<file path="src/rtl/copro_pkg.sv">
// Shared types and constants for the coprocessor host bridge.
// Bridge FSM state encoding plus the beat-count helper used to size the response stream.
package copro_pkg;

  localparam int DATA_W  = 200;
  localparam int ADDR_W  = 8;
  localparam int INSTR_W = 15;
  localparam int BEAT_W  = 32;
  localparam int TIMEOUT = 1023;

  typedef enum logic [2:0] {
    IDLE,
    ISSUE,
    WAIT_DONE,
    RD_ADDR,
    RD_WAIT,
    STREAM,
    ERR
  } state_e;

  function automatic int nbeats(input int data_w, input int beat_w);
    return (data_w + beat_w - 1) / beat_w;
  endfunction

endpackage

</file>
<file path="src/rtl/copro_beat_serializer.sv">
// Purpose: splits one DATA_W row into ceil(DATA_W/BEAT_W) beats, LSB-first, zero-padded on top.
// Latency: first beat valid the cycle after load; one beat per accepted handshake.
// Backpressure: beat data and last flag hold while out_vld & ~out_rdy.
module copro_beat_serializer #(
  parameter int DATA_W = copro_pkg::DATA_W,
  parameter int BEAT_W = copro_pkg::BEAT_W
) (
  input  logic              clk,
  input  logic              rst_n,
  input  logic              load,
  input  logic [DATA_W-1:0] load_dat,
  output logic              out_vld,
  input  logic              out_rdy,
  output logic [BEAT_W-1:0] out_dat,
  output logic              out_last
);
  import copro_pkg::*;

  localparam int NB    = nbeats(DATA_W, BEAT_W);
  localparam int PAD_W = NB * BEAT_W;
  localparam int IDX_W = (NB > 1) ? $clog2(NB) : 1;

  logic [PAD_W-1:0] sh_q, sh_d;
  logic [IDX_W-1:0] idx_q, idx_d;
  logic             vld_q, vld_d;
  logic             beat_hs;

  assign beat_hs  = vld_q & out_rdy;
  assign out_vld  = vld_q;
  assign out_dat  = sh_q[BEAT_W-1:0];
  assign out_last = vld_q & (idx_q == IDX_W'(NB - 1));

  always_comb begin
    sh_d  = sh_q;
    idx_d = idx_q;
    vld_d = vld_q;
    if (load) begin
      // Zero-extension supplies the padding bits of the final beat.
      sh_d  = PAD_W'(load_dat);
      idx_d = '0;
      vld_d = 1'b1;
    end else if (beat_hs) begin
      sh_d = sh_q >> BEAT_W;
      if (out_last) begin
        idx_d = '0;
        vld_d = 1'b0;
      end else begin
        idx_d = idx_q + IDX_W'(1);
      end
    end
  end

  always_ff @(posedge clk or negedge rst_n) begin
    if (!rst_n) begin
      sh_q  <= '0;
      idx_q <= '0;
      vld_q <= 1'b0;
    end else begin
      sh_q  <= sh_d;
      idx_q <= idx_d;
      vld_q <= vld_d;
    end
  end

endmodule

</file>
<file path="src/rtl/copro_host_bridge.sv">
// Purpose: issues one host instruction to the coprocessor, waits for DONE, reads the result row and streams it back.
// Latency: accept -> first beat = 1 ISSUE + N wait + 2 read cycles; TIMEOUT wait cycles give a single error beat.
// Backpressure: cmd_ready only in IDLE; response beats and the error beat hold until rsp_ready.
module copro_host_bridge #(
  parameter int DATA_W  = copro_pkg::DATA_W,
  parameter int ADDR_W  = copro_pkg::ADDR_W,
  parameter int INSTR_W = copro_pkg::INSTR_W,
  parameter int BEAT_W  = copro_pkg::BEAT_W,
  parameter int TIMEOUT = copro_pkg::TIMEOUT
) (
  input  logic               clk,
  input  logic               reset,
  input  logic               cmd_valid,
  output logic               cmd_ready,
  input  logic [INSTR_W-1:0] cmd_instr,
  input  logic [ADDR_W-1:0]  cmd_res_addr,
  output logic [INSTR_W-1:0] cop_instr,
  output logic               cop_start,
  input  logic               cop_done,
  output logic               mem_sel,
  output logic [ADDR_W-1:0]  mem_address,
  input  logic [DATA_W-1:0]  mem_q,
  output logic               rsp_valid,
  input  logic               rsp_ready,
  output logic [BEAT_W-1:0]  rsp_data,
  output logic               rsp_last,
  output logic               rsp_err,
  output logic               busy
);
  import copro_pkg::*;

  localparam int CNT_W = $clog2(TIMEOUT + 1);

  state_e             state_q, state_d;
  logic [INSTR_W-1:0] instr_q, instr_d;
  logic [ADDR_W-1:0]  addr_q, addr_d;
  logic [CNT_W-1:0]   cnt_q, cnt_d;
  logic               done_q;
  logic               done_evt;
  logic               ser_load, ser_vld, ser_rdy, ser_last;
  logic [BEAT_W-1:0]  ser_dat;

  // Only a fresh rising edge counts, so a DONE level left over from the previous op is ignored.
  assign done_evt = cop_done & ~done_q;

  always_comb begin
    state_d  = state_q;
    instr_d  = instr_q;
    addr_d   = addr_q;
    cnt_d    = cnt_q;
    ser_load = 1'b0;
    case (state_q)
      IDLE: begin
        if (cmd_valid) begin
          instr_d = cmd_instr;
          addr_d  = cmd_res_addr;
          state_d = ISSUE;
        end
      end
      ISSUE: begin
        cnt_d   = '0;
        state_d = WAIT_DONE;
      end
      WAIT_DONE: begin
        if (done_evt) begin
          state_d = RD_ADDR;
        end else if (cnt_q == CNT_W'(TIMEOUT - 1)) begin
          state_d = ERR;
        end else begin
          cnt_d = cnt_q + CNT_W'(1);
        end
      end
      RD_ADDR: state_d = RD_WAIT;
      RD_WAIT: begin
        // mem_q now reflects the address driven during RD_ADDR.
        ser_load = 1'b1;
        state_d  = STREAM;
      end
      STREAM: begin
        if (ser_vld & ser_rdy & ser_last) state_d = IDLE;
      end
      ERR: begin
        if (rsp_ready) state_d = IDLE;
      end
      default: state_d = IDLE;
    endcase
  end

  always_ff @(posedge clk or negedge reset) begin
    if (!reset) begin
      state_q <= IDLE;
      instr_q <= '0;
      addr_q  <= '0;
      cnt_q   <= '0;
      done_q  <= 1'b0;
    end else begin
      state_q <= state_d;
      instr_q <= instr_d;
      addr_q  <= addr_d;
      cnt_q   <= cnt_d;
      done_q  <= cop_done;
    end
  end

  // Control outputs decode straight from the state flop so reset removes them without waiting for a clock.
  assign cmd_ready   = (state_q == IDLE);
  assign busy        = ~cmd_ready;
  assign cop_start   = (state_q == ISSUE);
  assign cop_instr   = instr_q;
  assign mem_sel     = (state_q == RD_ADDR) | (state_q == RD_WAIT);
  assign mem_address = mem_sel ? addr_q : '0;
  assign rsp_err     = (state_q == ERR);
  assign ser_rdy     = rsp_ready & (state_q == STREAM);
  assign rsp_valid   = ser_vld | rsp_err;
  assign rsp_last    = ser_last | rsp_err;
  assign rsp_data    = rsp_err ? '0 : ser_dat;

  copro_beat_serializer #(
    .DATA_W (DATA_W),
    .BEAT_W (BEAT_W)
  ) u_ser (
    .clk      (clk),
    .rst_n    (reset),
    .load     (ser_load),
    .load_dat (mem_q),
    .out_vld  (ser_vld),
    .out_rdy  (ser_rdy),
    .out_dat  (ser_dat),
    .out_last (ser_last)
  );

endmodule
</file>
<file path="config.mk">
export PLATFORM = asap7
export DESIGN_NAME = copro_host_bridge
export DESIGN_NICKNAME = d
export VERILOG_FILES = /design/src/rtl/copro_pkg.sv /design/src/rtl/copro_beat_serializer.sv /design/src/rtl/copro_host_bridge.sv
export SDC_FILE = /design/constraint.sdc
export NUM_CORES = 1
export LEC_CHECK = 0
export ABC_AREA = 0
export BUFFER_PORTS_ARGS = -buffer_cell BUFx2_ASAP7_75t_R
export CAP_MARGIN = 40
export CORE_AREA = 0.8 0.8 19.9 20.1
export CORNER = TC
export CTS_CLUSTER_SIZE = 8
export DETAILED_ROUTE_END_ITERATION = 7
export DIE_AREA = 0 0 20.7 20.9
export PLACE_DENSITY = 0.77
export SYNTH_ARGS = -nofsm -noshare
export SYNTH_HDL_FRONTEND = slang
export SYNTH_SLANG_ARGS = --single-unit
</file>
<file path="constraint.sdc">
# times in ps, capacitances in fF
create_clock -name clk -period 540 [get_ports clk]
set_input_delay 81 -clock clk [delete_from_list [all_inputs] [get_ports clk]]
set_output_delay 81 -clock clk [all_outputs]
set_load 1 [all_outputs]
</file>
; Word level (Yosys, flattened, before mapping)
; Cells that the tools add are included.
[totals]
register_bits = 265
inputBits = 228
elab_cells = 62
out_inout_bits = 62
[op_classes]
reduce_logical = 8
n_bitwise = 10
n_mux = 20
add_sub_neg = 2
n_eq_ne = 14
[op_table]
columns = operator, n
row1 = 224-bit two-way mux, 2
row2 = 32-bit two-way mux, 1
row3 = 3-bit two-way mux, 8
row4 = 3-bit one-hot mux with 7 select lines, 1
row5 = 10-bit two-way mux, 2
row6 = 10-bit one-hot mux with 2 select lines, 1
row7 = 3-bit equality test (second input constant), 4
row8 = 10-bit by 1-bit adder with 10-bit output (second input constant), 1
row9 = 10-bit equality test (second input constant), 1
row10 = 2-bit != test (second input constant), 5
row11 = 8-bit two-way mux, 1
row12 = 3-bit by 2-bit equality test with 1-bit output (second input constant), 2
row13 = 2-bit nonzero test, 3
row14 = 1-bit bitwise AND, 5
row15 = 1-bit two-way mux, 4
row16 = 2-bit AND reduction, 2
row17 = 4-bit AND reduction, 1
row18 = 3-bit by 1-bit adder with 3-bit output (second input constant), 1
row19 = 3-bit by 1-bit equality test with 1-bit output (second input constant), 1
row20 = 3-bit logical NOT, 1
row21 = 3-bit != test (second input constant), 1
row22 = 1-bit bitwise OR, 3
row23 = 3-bit AND reduction, 1
row24 = 1-bit inverter, 2

; Logic depth before layout (Yosys ltp)
; Gate-level depths: netlist of run 1.
[logic_depth]
depth_word = 6
ltp_mapped = 9
depth_no_buf = 5

; By module
; A second synthesis of run 1 with hierarchy kept.
[hier_totals]
cells_unflattened = 1323
area_unflattened_um2 = 202.720
[by_module_without_submodules]
columns = module, area_per_inst_um2, instances, cells_per_inst
row1 = copro_beat_serializer, 169.638, 1, 1072
row2 = copro_host_bridge, 33.082, 1, 251

; Worst setup path before layout of run 1
; OpenSTA, ideal clock, no wires.
[synth_timing]
kind = input-to-reg
start = input rsp_ready
end = register u_ser.idx_q[2]
stages = 7
required_time_ps = 512.2
setup_slack_ps = 250.2
path_buffers = 3
arrival_time_ps = 262.1
cell_sequence = INVx1 -> OR5x1 -> BUFx6f -> BUFx12f -> BUFx3 -> OR4x1 -> OAI21x1
[synth_between]
elab_chain_cells = 3
[synth_rtl]
columns = item, line
row1 = "start, declared", copro_host_bridge.sv:24  ; input logic rsp_ready,
row2 = 1-bit bitwise AND, copro_host_bridge.sv:113  ; assign ser_rdy = rsp_ready & (state_q == STREAM);
row3 = 1-bit bitwise AND, copro_beat_serializer.sv:28  ; assign beat_hs = vld_q & out_rdy;
row4 = 2-bit nonzero test (no source line), -
row5 = "end signal, assigned", copro_beat_serializer.sv:60  ; idx_q <= idx_d;
row6 = "end, declared", copro_beat_serializer.sv:24  ; logic [IDX_W-1:0] idx_q, idx_d;
; Every way passes these cells.
; A chain may end at the register's enable or synchronous reset.

; Worst setup path after layout of run 1
[layout_timing]
start = register state_q[2]
end = output rsp_data[17]
[layout_between]
elab_chain_cells = 2
[layout_rtl]
columns = item, line
row1 = "start, declared", copro_host_bridge.sv:34  ; state_e state_q, state_d;
row2 = "start signal, assigned", copro_host_bridge.sv:97  ; state_q <= state_d;
row3 = 3-bit equality test, copro_host_bridge.sv:112  ; assign rsp_err = (state_q == ERR);
row4 = 32-bit two-way mux, copro_host_bridge.sv:116  ; assign rsp_data = rsp_err ? '0 : ser_dat;
row5 = "end, declared", copro_host_bridge.sv:25  ; output logic [BEAT_W-1:0] rsp_data,
; Every way passes these cells.

==> results of run 1 <==
-- critical path, cell delays in order (launching register included) --
cell and delay, ps:
DFFASRHQNx1 97, NOR2x1 30, AND2x2 47, BUFx3 58, NOR2x1 22, BUFx2 24
-- cells in the final DEF (no fill, tap or decap), drive strengths merged, types with 35 or more instances in the layout --
cell,netlist,routed
NOR2,74,74
AND3,46,46
INV,174,177
AO21,170,170
OA211,133,133
DFFASRHQN,241,241
TIEHI,1,241
NAND2,139,139
BUF,97,475
AO221,35,35
-- state kept, by name (all words and copies together) (netlist names) --
name and cells:
done_q 1, addr_q 8, cnt_q 10, cop_instr 15, u_ser.idx_q 3, u_ser.out_vld 1
state_q 3, u_ser.sh_q 200
-- synth_stat cells, drive strengths merged --
cell	count	area (sq um)
DFFASRHQN	241	91.4
OR2	2	0.175
OR5	2	0.233
XOR2	2	0.321
AO221	35	5.10
BUF	97	9.96
AOI21	2	0.233
OR3	7	0.612
NOR2	74	6.47
AND2	13	1.14
AO32	2	0.233
OAI21	29	3.38
AND4	2	0.204
OA211	133	15.5
OR4	5	0.510
AO21	170	16.3
TIEHI	1	0.0437
AND5	1	0.292
XNOR2	4	0.642
AND3	46	4.02
OA21	29	2.96
NOR3	1	0.160
INV	174	7.68
NAND2	139	12.2
AOI211	1	0.175
-- how the worst min path moves through the flow --
stage,endpoint,cells past startpoint
floorplan,u_ser.idx_q[2]$_DFFE_PN0P_,1
global placement,u_ser.idx_q[2]$_DFFE_PN0P_,1
detailed placement,u_ser.idx_q[2]$_DFFE_PN0P_,1
CTS,cop_instr[4]$_DFFE_PN0P_,2
global route,u_ser.sh_q[27]$_DFFE_PN0P_,2
finish,u_ser.sh_q[42]$_DFFE_PN0P_,2
-- final cells by class --
| class | count | area (sq um) | share of cell area (%) |
|---|---|---|---|
| flip-flops and latches | 241 | 91.4 | 40.6 |
| multi-input cells | 699 | 70.9 | 31.5 |
| repair buffers | 437 | 34.0 | 15.1 |
| tie cells | 241 | 10.5 | 4.68 |
| inverters | 174 | 7.68 | 3.41 |
| clock buffers | 38 | 6.18 | 2.75 |
| well taps | 142 | 4.14 | 1.84 |
| clock inverters | 3 | 0.248 | 0.110 |
-- logic make-up after synthesis --
kind of cell              after synthesis  share of synthesized area, %
other                                   1                        0.0243
and+or+nand+nor                       292                          14.5
buffers and inverters                 271                          9.80
DFF                                   241                          50.8
xor gates and xnor gates                6                         0.535
AOI/OAI and AO/OA                     401                          24.4
-- metal layers --
metal | share of wire (%) | up-vias
M2 | 37 | 7154
M7 | 0 | -
M6 | 0 | 0
M1 | - | 5046
M3 | 46 | 927
M5 | 6.8 | 0
M4 | 11 | 244
-- report_power, final --
group	switching, mW	internal [mW]	leakage (nW)	total (mW)
sequential	0.00308	0.321	36.6	0.324
clock	0.185	0.220	8.59	0.405
combinational	0.0382	0.0408	143	0.0792
total	0.226	0.582	189	0.808
-- stage by stage --
| stage | instance area (sq um) | hold WS [ps] | power, mW | instances |
|---|---|---|---|---|
| after CTS | 215 | 0.0565 | 0.794 | 1850 |
| after floorplan | 190 | 57.2 | 0.349 | 1452 |
| after detailed placement | 208 | 60.4 | 0.391 | 1799 |
| after global routing | 225 | 0.00865 | 0.834 | 1975 |
| final | 225 | 7.85 | 0.808 | 1975 |
| after global placement | 208 | 60.2 | 0.391 | 1798 |
==> out/qor.csv, run 1 <==
stage,metric,value,unit
run_status,status,"complete, no violations",
global_routing,track_usage,10.4,%
timing,skew,6.21,ps
critical_path,r2r_cells,6,
critical_path,rrSetupSlack,101,ps
timing,worst_pin_slew,296,ps
timing,slew_violations,0,
cells_and_area,nets,2058,
logic_synthesis,synth.yosys.seq_area_share,50.8,%
hold_path,hold_path.class,in2reg,
critical_path,critical_path_required,459,ps
global_routing,grt-ovfl-total,0,
timing,fin_crit,475,ps
logic_synthesis,synth_cells,1212,
logic_synthesis,yosysWarningCount,1,
critical_path,critPathKind,reg2out,
timing,setup_viol,0,
global_routing,grt_util_m4,3.07,%
clocking,clk_latency,98,ps
route,drt_iter0_markers,503,
floorplan,dieWidth,20.7,microns
clocking,root_buffer,BUFx4,
power,peakVddDrop,1580,uV
timing,final_hold_viol_count,0,
clocking,cts_tree,built,
critical_path,r2r-start,state_q[1]$_DFFE_PN0P_,
route,via_count,13400,
timing,fin_crit_sh,87.9,%
route,finalWirelength,3860,microns
floorplan,die_h,20.9,microns
place,gp_congestion,0.571,
clocking,postCtsHoldBufs,10,
route,wl_m4,411,microns
route,drc,0,
route,wl_per_cell,1.95,microns
clocking,post-cts-setup-buffers,0,
floorplan,die_area,433,sq um
clocking,h-tree-depth,2,
route,ant_nets,0,
route,vias_per_cell,6.77,
global_routing,use_m3,18.3,%
floorplan,start_util,49.3,%
clocking,cts.clk_slew.worst_paths,14,ps
cells_and_area,fin_util,61.6,%
logic_synthesis,syn_avg_cell_area,0.148,sq um
critical_path,setup.worst_path.end,rsp_data[17],
power,power.density,3590,nW/um^2
global_routing,grtUsagem2,25.0,%
critical_path,start_kind,flop,
clocking,numCtsBuffers,36,
floorplan,rows,71,
timing,fmax,2110,MHz
place,hpwlAfterDp,2560,microns
clocking,cts.repair.resized,0,
cells_and_area,fillers,1856,
global_routing,grt.busiest_layer,M2,
floorplan,core-area,365,sq um
flow_run,max_cap_viol_count,0,
clocking,clock_path_buffers,3,
critical_path,setup.worst_path.end_class,output port,
critical_path,critPathLaunch,state_q[2]$_DFFE_PN0P_,
timing,setup_ws,65.4,ps
logic_synthesis,synth_seq_cells,241,
timing,max_slew_margin,7.52,%
hold_path,min-delay-start,mem_q[42],
global_routing,grt_pass1_vias,11900,
place,port_buffers,289,
critical_path,arrival,394,ps
logic_synthesis,yosysUniqueCellTypes,33,
power,power_leakage,189,nW
route,firstDrtPassIters,4,
cells_and_area,drive_above_1_share,41.7,%
global_routing,grt_max_degree,177,
route,drt-m2-wl,1410,microns
floorplan,io_pins,290,
logic_synthesis,syn_area,180,sq um
cells_and_area,areaGrowthSynthToFinish,25.1,%
critical_path,reg2reg_to,u_ser.sh_q[111]$_DFFE_PN0P_,
route,wl_m3,1770,microns
timing,rsz0062_at_grt,no,
timing,fin_setup_tns,0,ps
global_routing,grt_pass1_wl,5870,microns
place,dp_slack,170,ps
cells_and_area,diodes,0,
critical_path,path_max_fanout,26,
clocking,cts_num_sinks,241,
No activity file was read; power rests on OpenSTA's default activity.
==> inputs of run 2 (changes only) <==
- CORE_AREA: 0.8 0.8 19.9 20.1 -> 0.8 0.8 22.2 22.4
- DIE_AREA: 0 0 20.7 20.9 -> 0 0 23 23.2
- PLACE_DENSITY: 0.77 -> 0.65
==> run 2 against run 1 <==
Effect of this change:
- first-iteration DRC count shrank 13%
- sequential power about the same
- final cell count fell by 5.6%
- sequential share of layout area grew 0.72 points
- global-route usage down 1.2 points
- hold slack got worse by 0.38 ps
- cell area fell by 1.7%
- die area rose by 23%
- utilization is 13 points lower
==> out/qor.csv, run 2 (synthesis results as in run 1) <==
stage,metric,value,unit
power,power_leakage,190,nW
critical_path,slowest_delay,102,ps
cells_and_area,largest_reg_flops,200,
floorplan,start_util,39.5,%
critical_path,crit_slowest_cell,OA211x2,
critical_path,critPathKind,reg2reg,
cells_and_area,drive_above_1_share,37.4,%
critical_path,crit_chain,INVx2 > OR3x1 > BUFx24 > BUFx24 > BUFx24 > OA211x2 > AO21x1,
cells_and_area,diodes,0,
timing,fmax,2050,MHz
timing,fin_crit,488,ps
clocking,numCtsBuffers,36,
route,via_count,12700,
timing,skew,8.67,ps
cells_and_area,layout_commonest_cell,BUFx2,
route,finalWirelength,4080,microns
critical_path,path_max_fanout,119,
global_routing,track_usage,9.20,%
global_routing,grt_pass1_vias,12200,
timing,rsz0062_at_grt,no,
clocking,h-tree-depth,2,
place,dp_slack,142,ps
place,gp_congestion,0.538,
cells_and_area,nets,1931,
timing,worst_pin_slew,282,ps
clocking,root_buffer,BUFx8,
timing,slew_violations,0,
floorplan,core-area,456,sq um
route,drc,0,
hold_path,hold_path.class,in2async,
critical_path,setup.worst_path.end_class,flop,
floorplan,io_pins,290,
timing,fin_crit_sh,90.4,%
timing,max_slew_margin,11.8,%
floorplan,die_h,23.2,microns
place,hpwlAfterDp,2770,microns
clocking,postCtsHoldBufs,1,
route,vias_per_cell,6.84,
global_routing,grt-ovfl-total,0,
route,wl_per_cell,2.19,microns
global_routing,grt_pass1_wl,6390,microns
route,drt_iter0_markers,440,
timing,final_hold_viol_count,0,
clocking,clk_latency,91,ps
cells_and_area,most-common-layout-cells,"BUFx2 (291), DFFASRHQNx1 (241), TIEHIx1 (241)",
global_routing,grt_max_degree,220,
timing,fin_setup_tns,0,ps
critical_path,cp_num_buf_inv,4,
critical_path,crit_top_cell,BUFx24,
critical_path,crit_family,buffers and inverters,
critical_path,critical_path_required,617,ps
power,power.density,4800,nW/um^2
clocking,cts_num_sinks,241,
clocking,cts.clk_slew.worst_paths,10,ps
run_status,status,"complete, no violations",
critical_path,critPathLaunch,state_q[0]$_DFFE_PN0P_,
clocking,cts_tree,built,
critical_path,r2r-start,state_q[0]$_DFFE_PN0P_,
floorplan,dieWidth,23,microns
flow_run,max_cap_viol_count,0,
floorplan,rows,79,
power,peakVddDrop,2760,uV
route,ant_nets,0,
place,port_buffers,289,
critical_path,arrival,565,ps
clocking,clock_path_buffers,3,
cells_and_area,areaGrowthSynthToFinish,22.9,%
place,dpl.cell_count,1819,
timing,setup_ws,51.8,ps
timing,setup_viol,0,
critical_path,r2r_cells,7,
route,firstDrtPassIters,5,
cells_and_area,top_register,u_ser.sh_q,
clocking,post-cts-setup-buffers,0,
critical_path,start_kind,flop,
cells_and_area,fin_cells,1864,
floorplan,die_area,534,sq um
power,power.total,1.06,mW
clocking,cts.repair.resized,0,
critical_path,cp.depth,7,
run 2: area by class of cell:
class / instances / area, sq um
Multi-Input combinational cell: 699 / 70.9
Fill cell: 2332 / 235
Clock inverter: 3 / 0.394
Clock buffer: 38 / 11.2
Tie cell: 241 / 10.5
Sequential cell: 241 / 91.4
Tap cell: 158 / 4.61
Inverter: 174 / 7.68
Timing Repair Buffer: 310 / 24.5
run 2: where the power goes:
part / switching (mW) / leakage (nW) / internal [mW]
logic: 0.0333 / 135 / 0.0271
registers: 0.00310 / 36.6 / 0.323
clock network: 0.236 / 18.2 / 0.439
run 2: routing by layer:
layer	wire, microns	GRT usage, %
M7	0	0
M4	387	3.56
M2	1630	22.4
M3	1740	15.7
M5	324	4.38
M6	0	0
run 2: per-stage QoR:
step,hold WS [ps],util [%],area (sq um)
after global placement,60.1,45.7,209
after global routing,7.09,48.5,221
after detailed placement,61.0,45.7,209
after floorplan,57.2,-,190
final,7.47,48.5,221
after CTS,5.43,48.3,220
run 2: worst paths after layout:
path | to | slack [ps]
worst max register to register | u_ser.sh_q[154]$_DFFE_PN0P_ | 52
worst min-delay path | addr_q[4]$_DFFE_PN0P_ | 7
worst max-delay path | u_ser.sh_q[154]$_DFFE_PN0P_ | 52
worst min register to register | u_ser.idx_q[2]$_DFFE_PN0P_ | 61
max in group asynchronous | u_ser.sh_q[43]$_DFFE_PN0P_ | 347
min in group clk | u_ser.sh_q[182]$_DFFE_PN0P_ | 12
==> inputs of run 3 (changes only) <==
- CORE_AREA: 0.8 0.8 22.2 22.4 -> 0.8 0.8 19.9 20.1
- DIE_AREA: 0 0 23 23.2 -> 0 0 20.7 20.9
- HOLD_SLACK_MARGIN: not set -> 8.0
- PLACE_DENSITY: 0.65 -> 0.77
==> run 3 against run 2 <==
Effect of this change:
- die area decreased by 19%
- sequential power barely moved
- global-route usage rose by 1.8 points
- cell area rose by 5.1%
- non-clock buffer count increased by 223
- sequential share of layout area fell by 2.0 points
- clock power decreased by 40%
- utilization rose by 15 points
- clock skew is 2.0 ps lower
- register-to-register slack gained 36 ps
- largest power group unchanged
- highest routed layer unchanged
==> out/qor.csv, run 3 (synthesis results as in run 1) <==
stage,metric,value,unit
cells_and_area,areaGrowthSynthToFinish,29.2,%
critical_path,r2r_cells,7,
floorplan,die_h,20.9,microns
critical_path,path_max_fanout,26,
timing,max_slew_margin,23.2,%
critical_path,slowest_delay,98,ps
floorplan,io_pins,290,
clocking,root_buffer,BUFx4,
route,via_count,13900,
power,power.density,3530,nW/um^2
route,firstDrtPassIters,4,
critical_path,setup.worst_path.end_class,output port,
route,drt_iter0_markers,533,
power,p_sw,230,uW
timing,fin_setup_tns,0,ps
clocking,numCtsBuffers,36,
cells_and_area,nets,2154,
flow_run,max_cap_viol_count,0,
global_routing,grt_max_degree,177,
place,gp_congestion,0.571,
timing,rsz0062_at_grt,no,
hold_path,hold_path.class,in2reg,
floorplan,dieWidth,20.7,microns
critical_path,crit_family,flip-flops,
cells_and_area,largest_reg_flops,200,
cells_and_area,most-common-layout-cells,"BUFx2 (517), DFFASRHQNx1 (241), TIEHIx1 (241)",
route,wl_per_cell,1.93,microns
timing,setup_viol,0,
clocking,post-cts-setup-buffers,0,
cells_and_area,layout_commonest_cell,BUFx2,
critical_path,crit_chain,NOR2x1 > AND2x2 > BUFx3 > NOR2x1 > BUFx2,
critical_path,start_kind,flop,
power,combPwrFrac,11.1,%
power,pwr-share-seq,39.5,%
power,peakVddDrop,1580,uV
critical_path,crit_top_cell,NOR2x1,
timing,fin_crit,474,ps
clocking,cts.repair.resized,0,
place,port_buffers,289,
power,power.total,821,uW
clocking,cts.clk_slew.worst_paths,13,ps
critical_path,crit_slowest_cell,DFFASRHQNx1,
route,vias_per_cell,6.72,
critical_path,cp.depth,5,
global_routing,grt_pass1_wl,6290,microns
clocking,cts_num_sinks,241,
critical_path,critPathKind,reg2out,
timing,final_hold_viol_count,0,
floorplan,rows,71,
timing,fin_crit_sh,87.8,%
critical_path,cp_num_buf_inv,2,
run_status,status,"complete, no violations",
route,finalWirelength,3990,microns
floorplan,start_util,49.3,%
power,switching_share,28.0,%
place,hpwlAfterDp,2560,microns
floorplan,core-area,365,sq um
route,ant_nets,0,
critical_path,critical_path_required,459,ps
timing,worst_pin_slew,246,ps
clocking,clk_latency,97,ps
cells_and_area,top_register,u_ser.sh_q,
power,intPower,590,uW
hold_path,hold_depth,3,
power,clkPwrFrac,49.4,%
clocking,h-tree-depth,2,
clocking,cts_tree,built,
floorplan,die_area,433,sq um
global_routing,track_usage,11.0,%
route,drc,0,
critical_path,arrival,393,ps
timing,skew,6.64,ps
clocking,clock_path_buffers,3,
cells_and_area,diodes,0,
power,power_leakage,196,nW
global_routing,grt-ovfl-total,0,
timing,fmax,2110,MHz
timing,slew_violations,0,
global_routing,grt_pass1_vias,13100,
cells_and_area,drive_above_1_share,44.6,%
-- run 3: cell count changes in the layout (fill, tap and decap cells not counted), sizes merged --
cell and delta:
BUF +223
-- run 3: power by group through the flow --
stage / clock (mW) / combinational, mW / sequential [mW]
floorplan: 0 / 0.0183 / 0.331
CTS: 0.408 / 0.0883 / 0.324
global placement: 0 / 0.0597 / 0.331
detailed placement: 0 / 0.0597 / 0.331
finish: 0.405 / 0.0914 / 0.324
global route: 0.426 / 0.0967 / 0.324
-- run 3: final cells by class --
class                      count  area [sq um]
fill                        1751           133
sequential                   241          91.4
multi-input combinational    699          70.9
timing repair buffer         533          41.4
tie                          241          10.5
inverter                     174          7.68
clock buffer                  38          6.18
tap                          142          4.14
clock inverter                 3         0.248
-- run 3: stage by stage --
step / hold slack [ps] / utilization [%] / instance area, sq um / worst slack [ps] / cells
6_report: 21.7 / 63.6 / 232 / 65.6 / 2071
4_1_cts: 8.25 / 63.2 / 231 / 62.7 / 2067
5_1_grt: 12.8 / 63.6 / 232 / 44.4 / 2071
3_3_place_gp: 60.2 / 56.8 / 208 / 174 / 1798
3_5_place_dp: 60.4 / 56.9 / 208 / 170 / 1799
2_1_floorplan: 57.2 / - / 190 / 250 / 1452
-- run 3: tightest hold or removal path, cell delays in order --
cell and delay (ps):
BUFx2 15, BUFx2 17, AO21x1 19
-- run 3: layer usage --
| metal | wire, microns | vias to the layer above | track usage [%] |
|---|---|---|---|
| M6 | 0 | 0 | 0 |
| M1 | - | 5238 | - |
| M5 | 228 | 0 | 4.26 |
| M7 | 0 | - | 0 |
| M3 | 1910 | 1038 | 21.4 |
| M4 | 424 | 244 | 2.87 |
| M2 | 1420 | 7392 | 26.0 |
-- run 3: worst paths after layout --
path | startpoint | end | slack (ps)
min in group asynchronous | reset | addr_q[7]$_DFFE_PN0P_ | 24
hold / removal | cmd_res_addr[7] | addr_q[7]$_DFFE_PN0P_ | 22
setup reg to reg | state_q[1]$_DFFE_PN0P_ | u_ser.sh_q[111]$_DFFE_PN0P_ | 88
setup / recovery | state_q[1]$_DFFE_PN0P_ | rsp_data[17] | 66
hold reg to reg | u_ser.idx_q[2]$_DFFE_PN0P_ | u_ser.idx_q[2]$_DFFE_PN0P_ | 61
max in group asynchronous | reset | u_ser.sh_q[180]$_DFFE_PN0P_ | 389
-- run 3: what timing repair did --
action	in CTS	in global routing
hold buffers	227	1
endpoints found under the setup margin	0	0
endpoints found under the hold margin	231	1
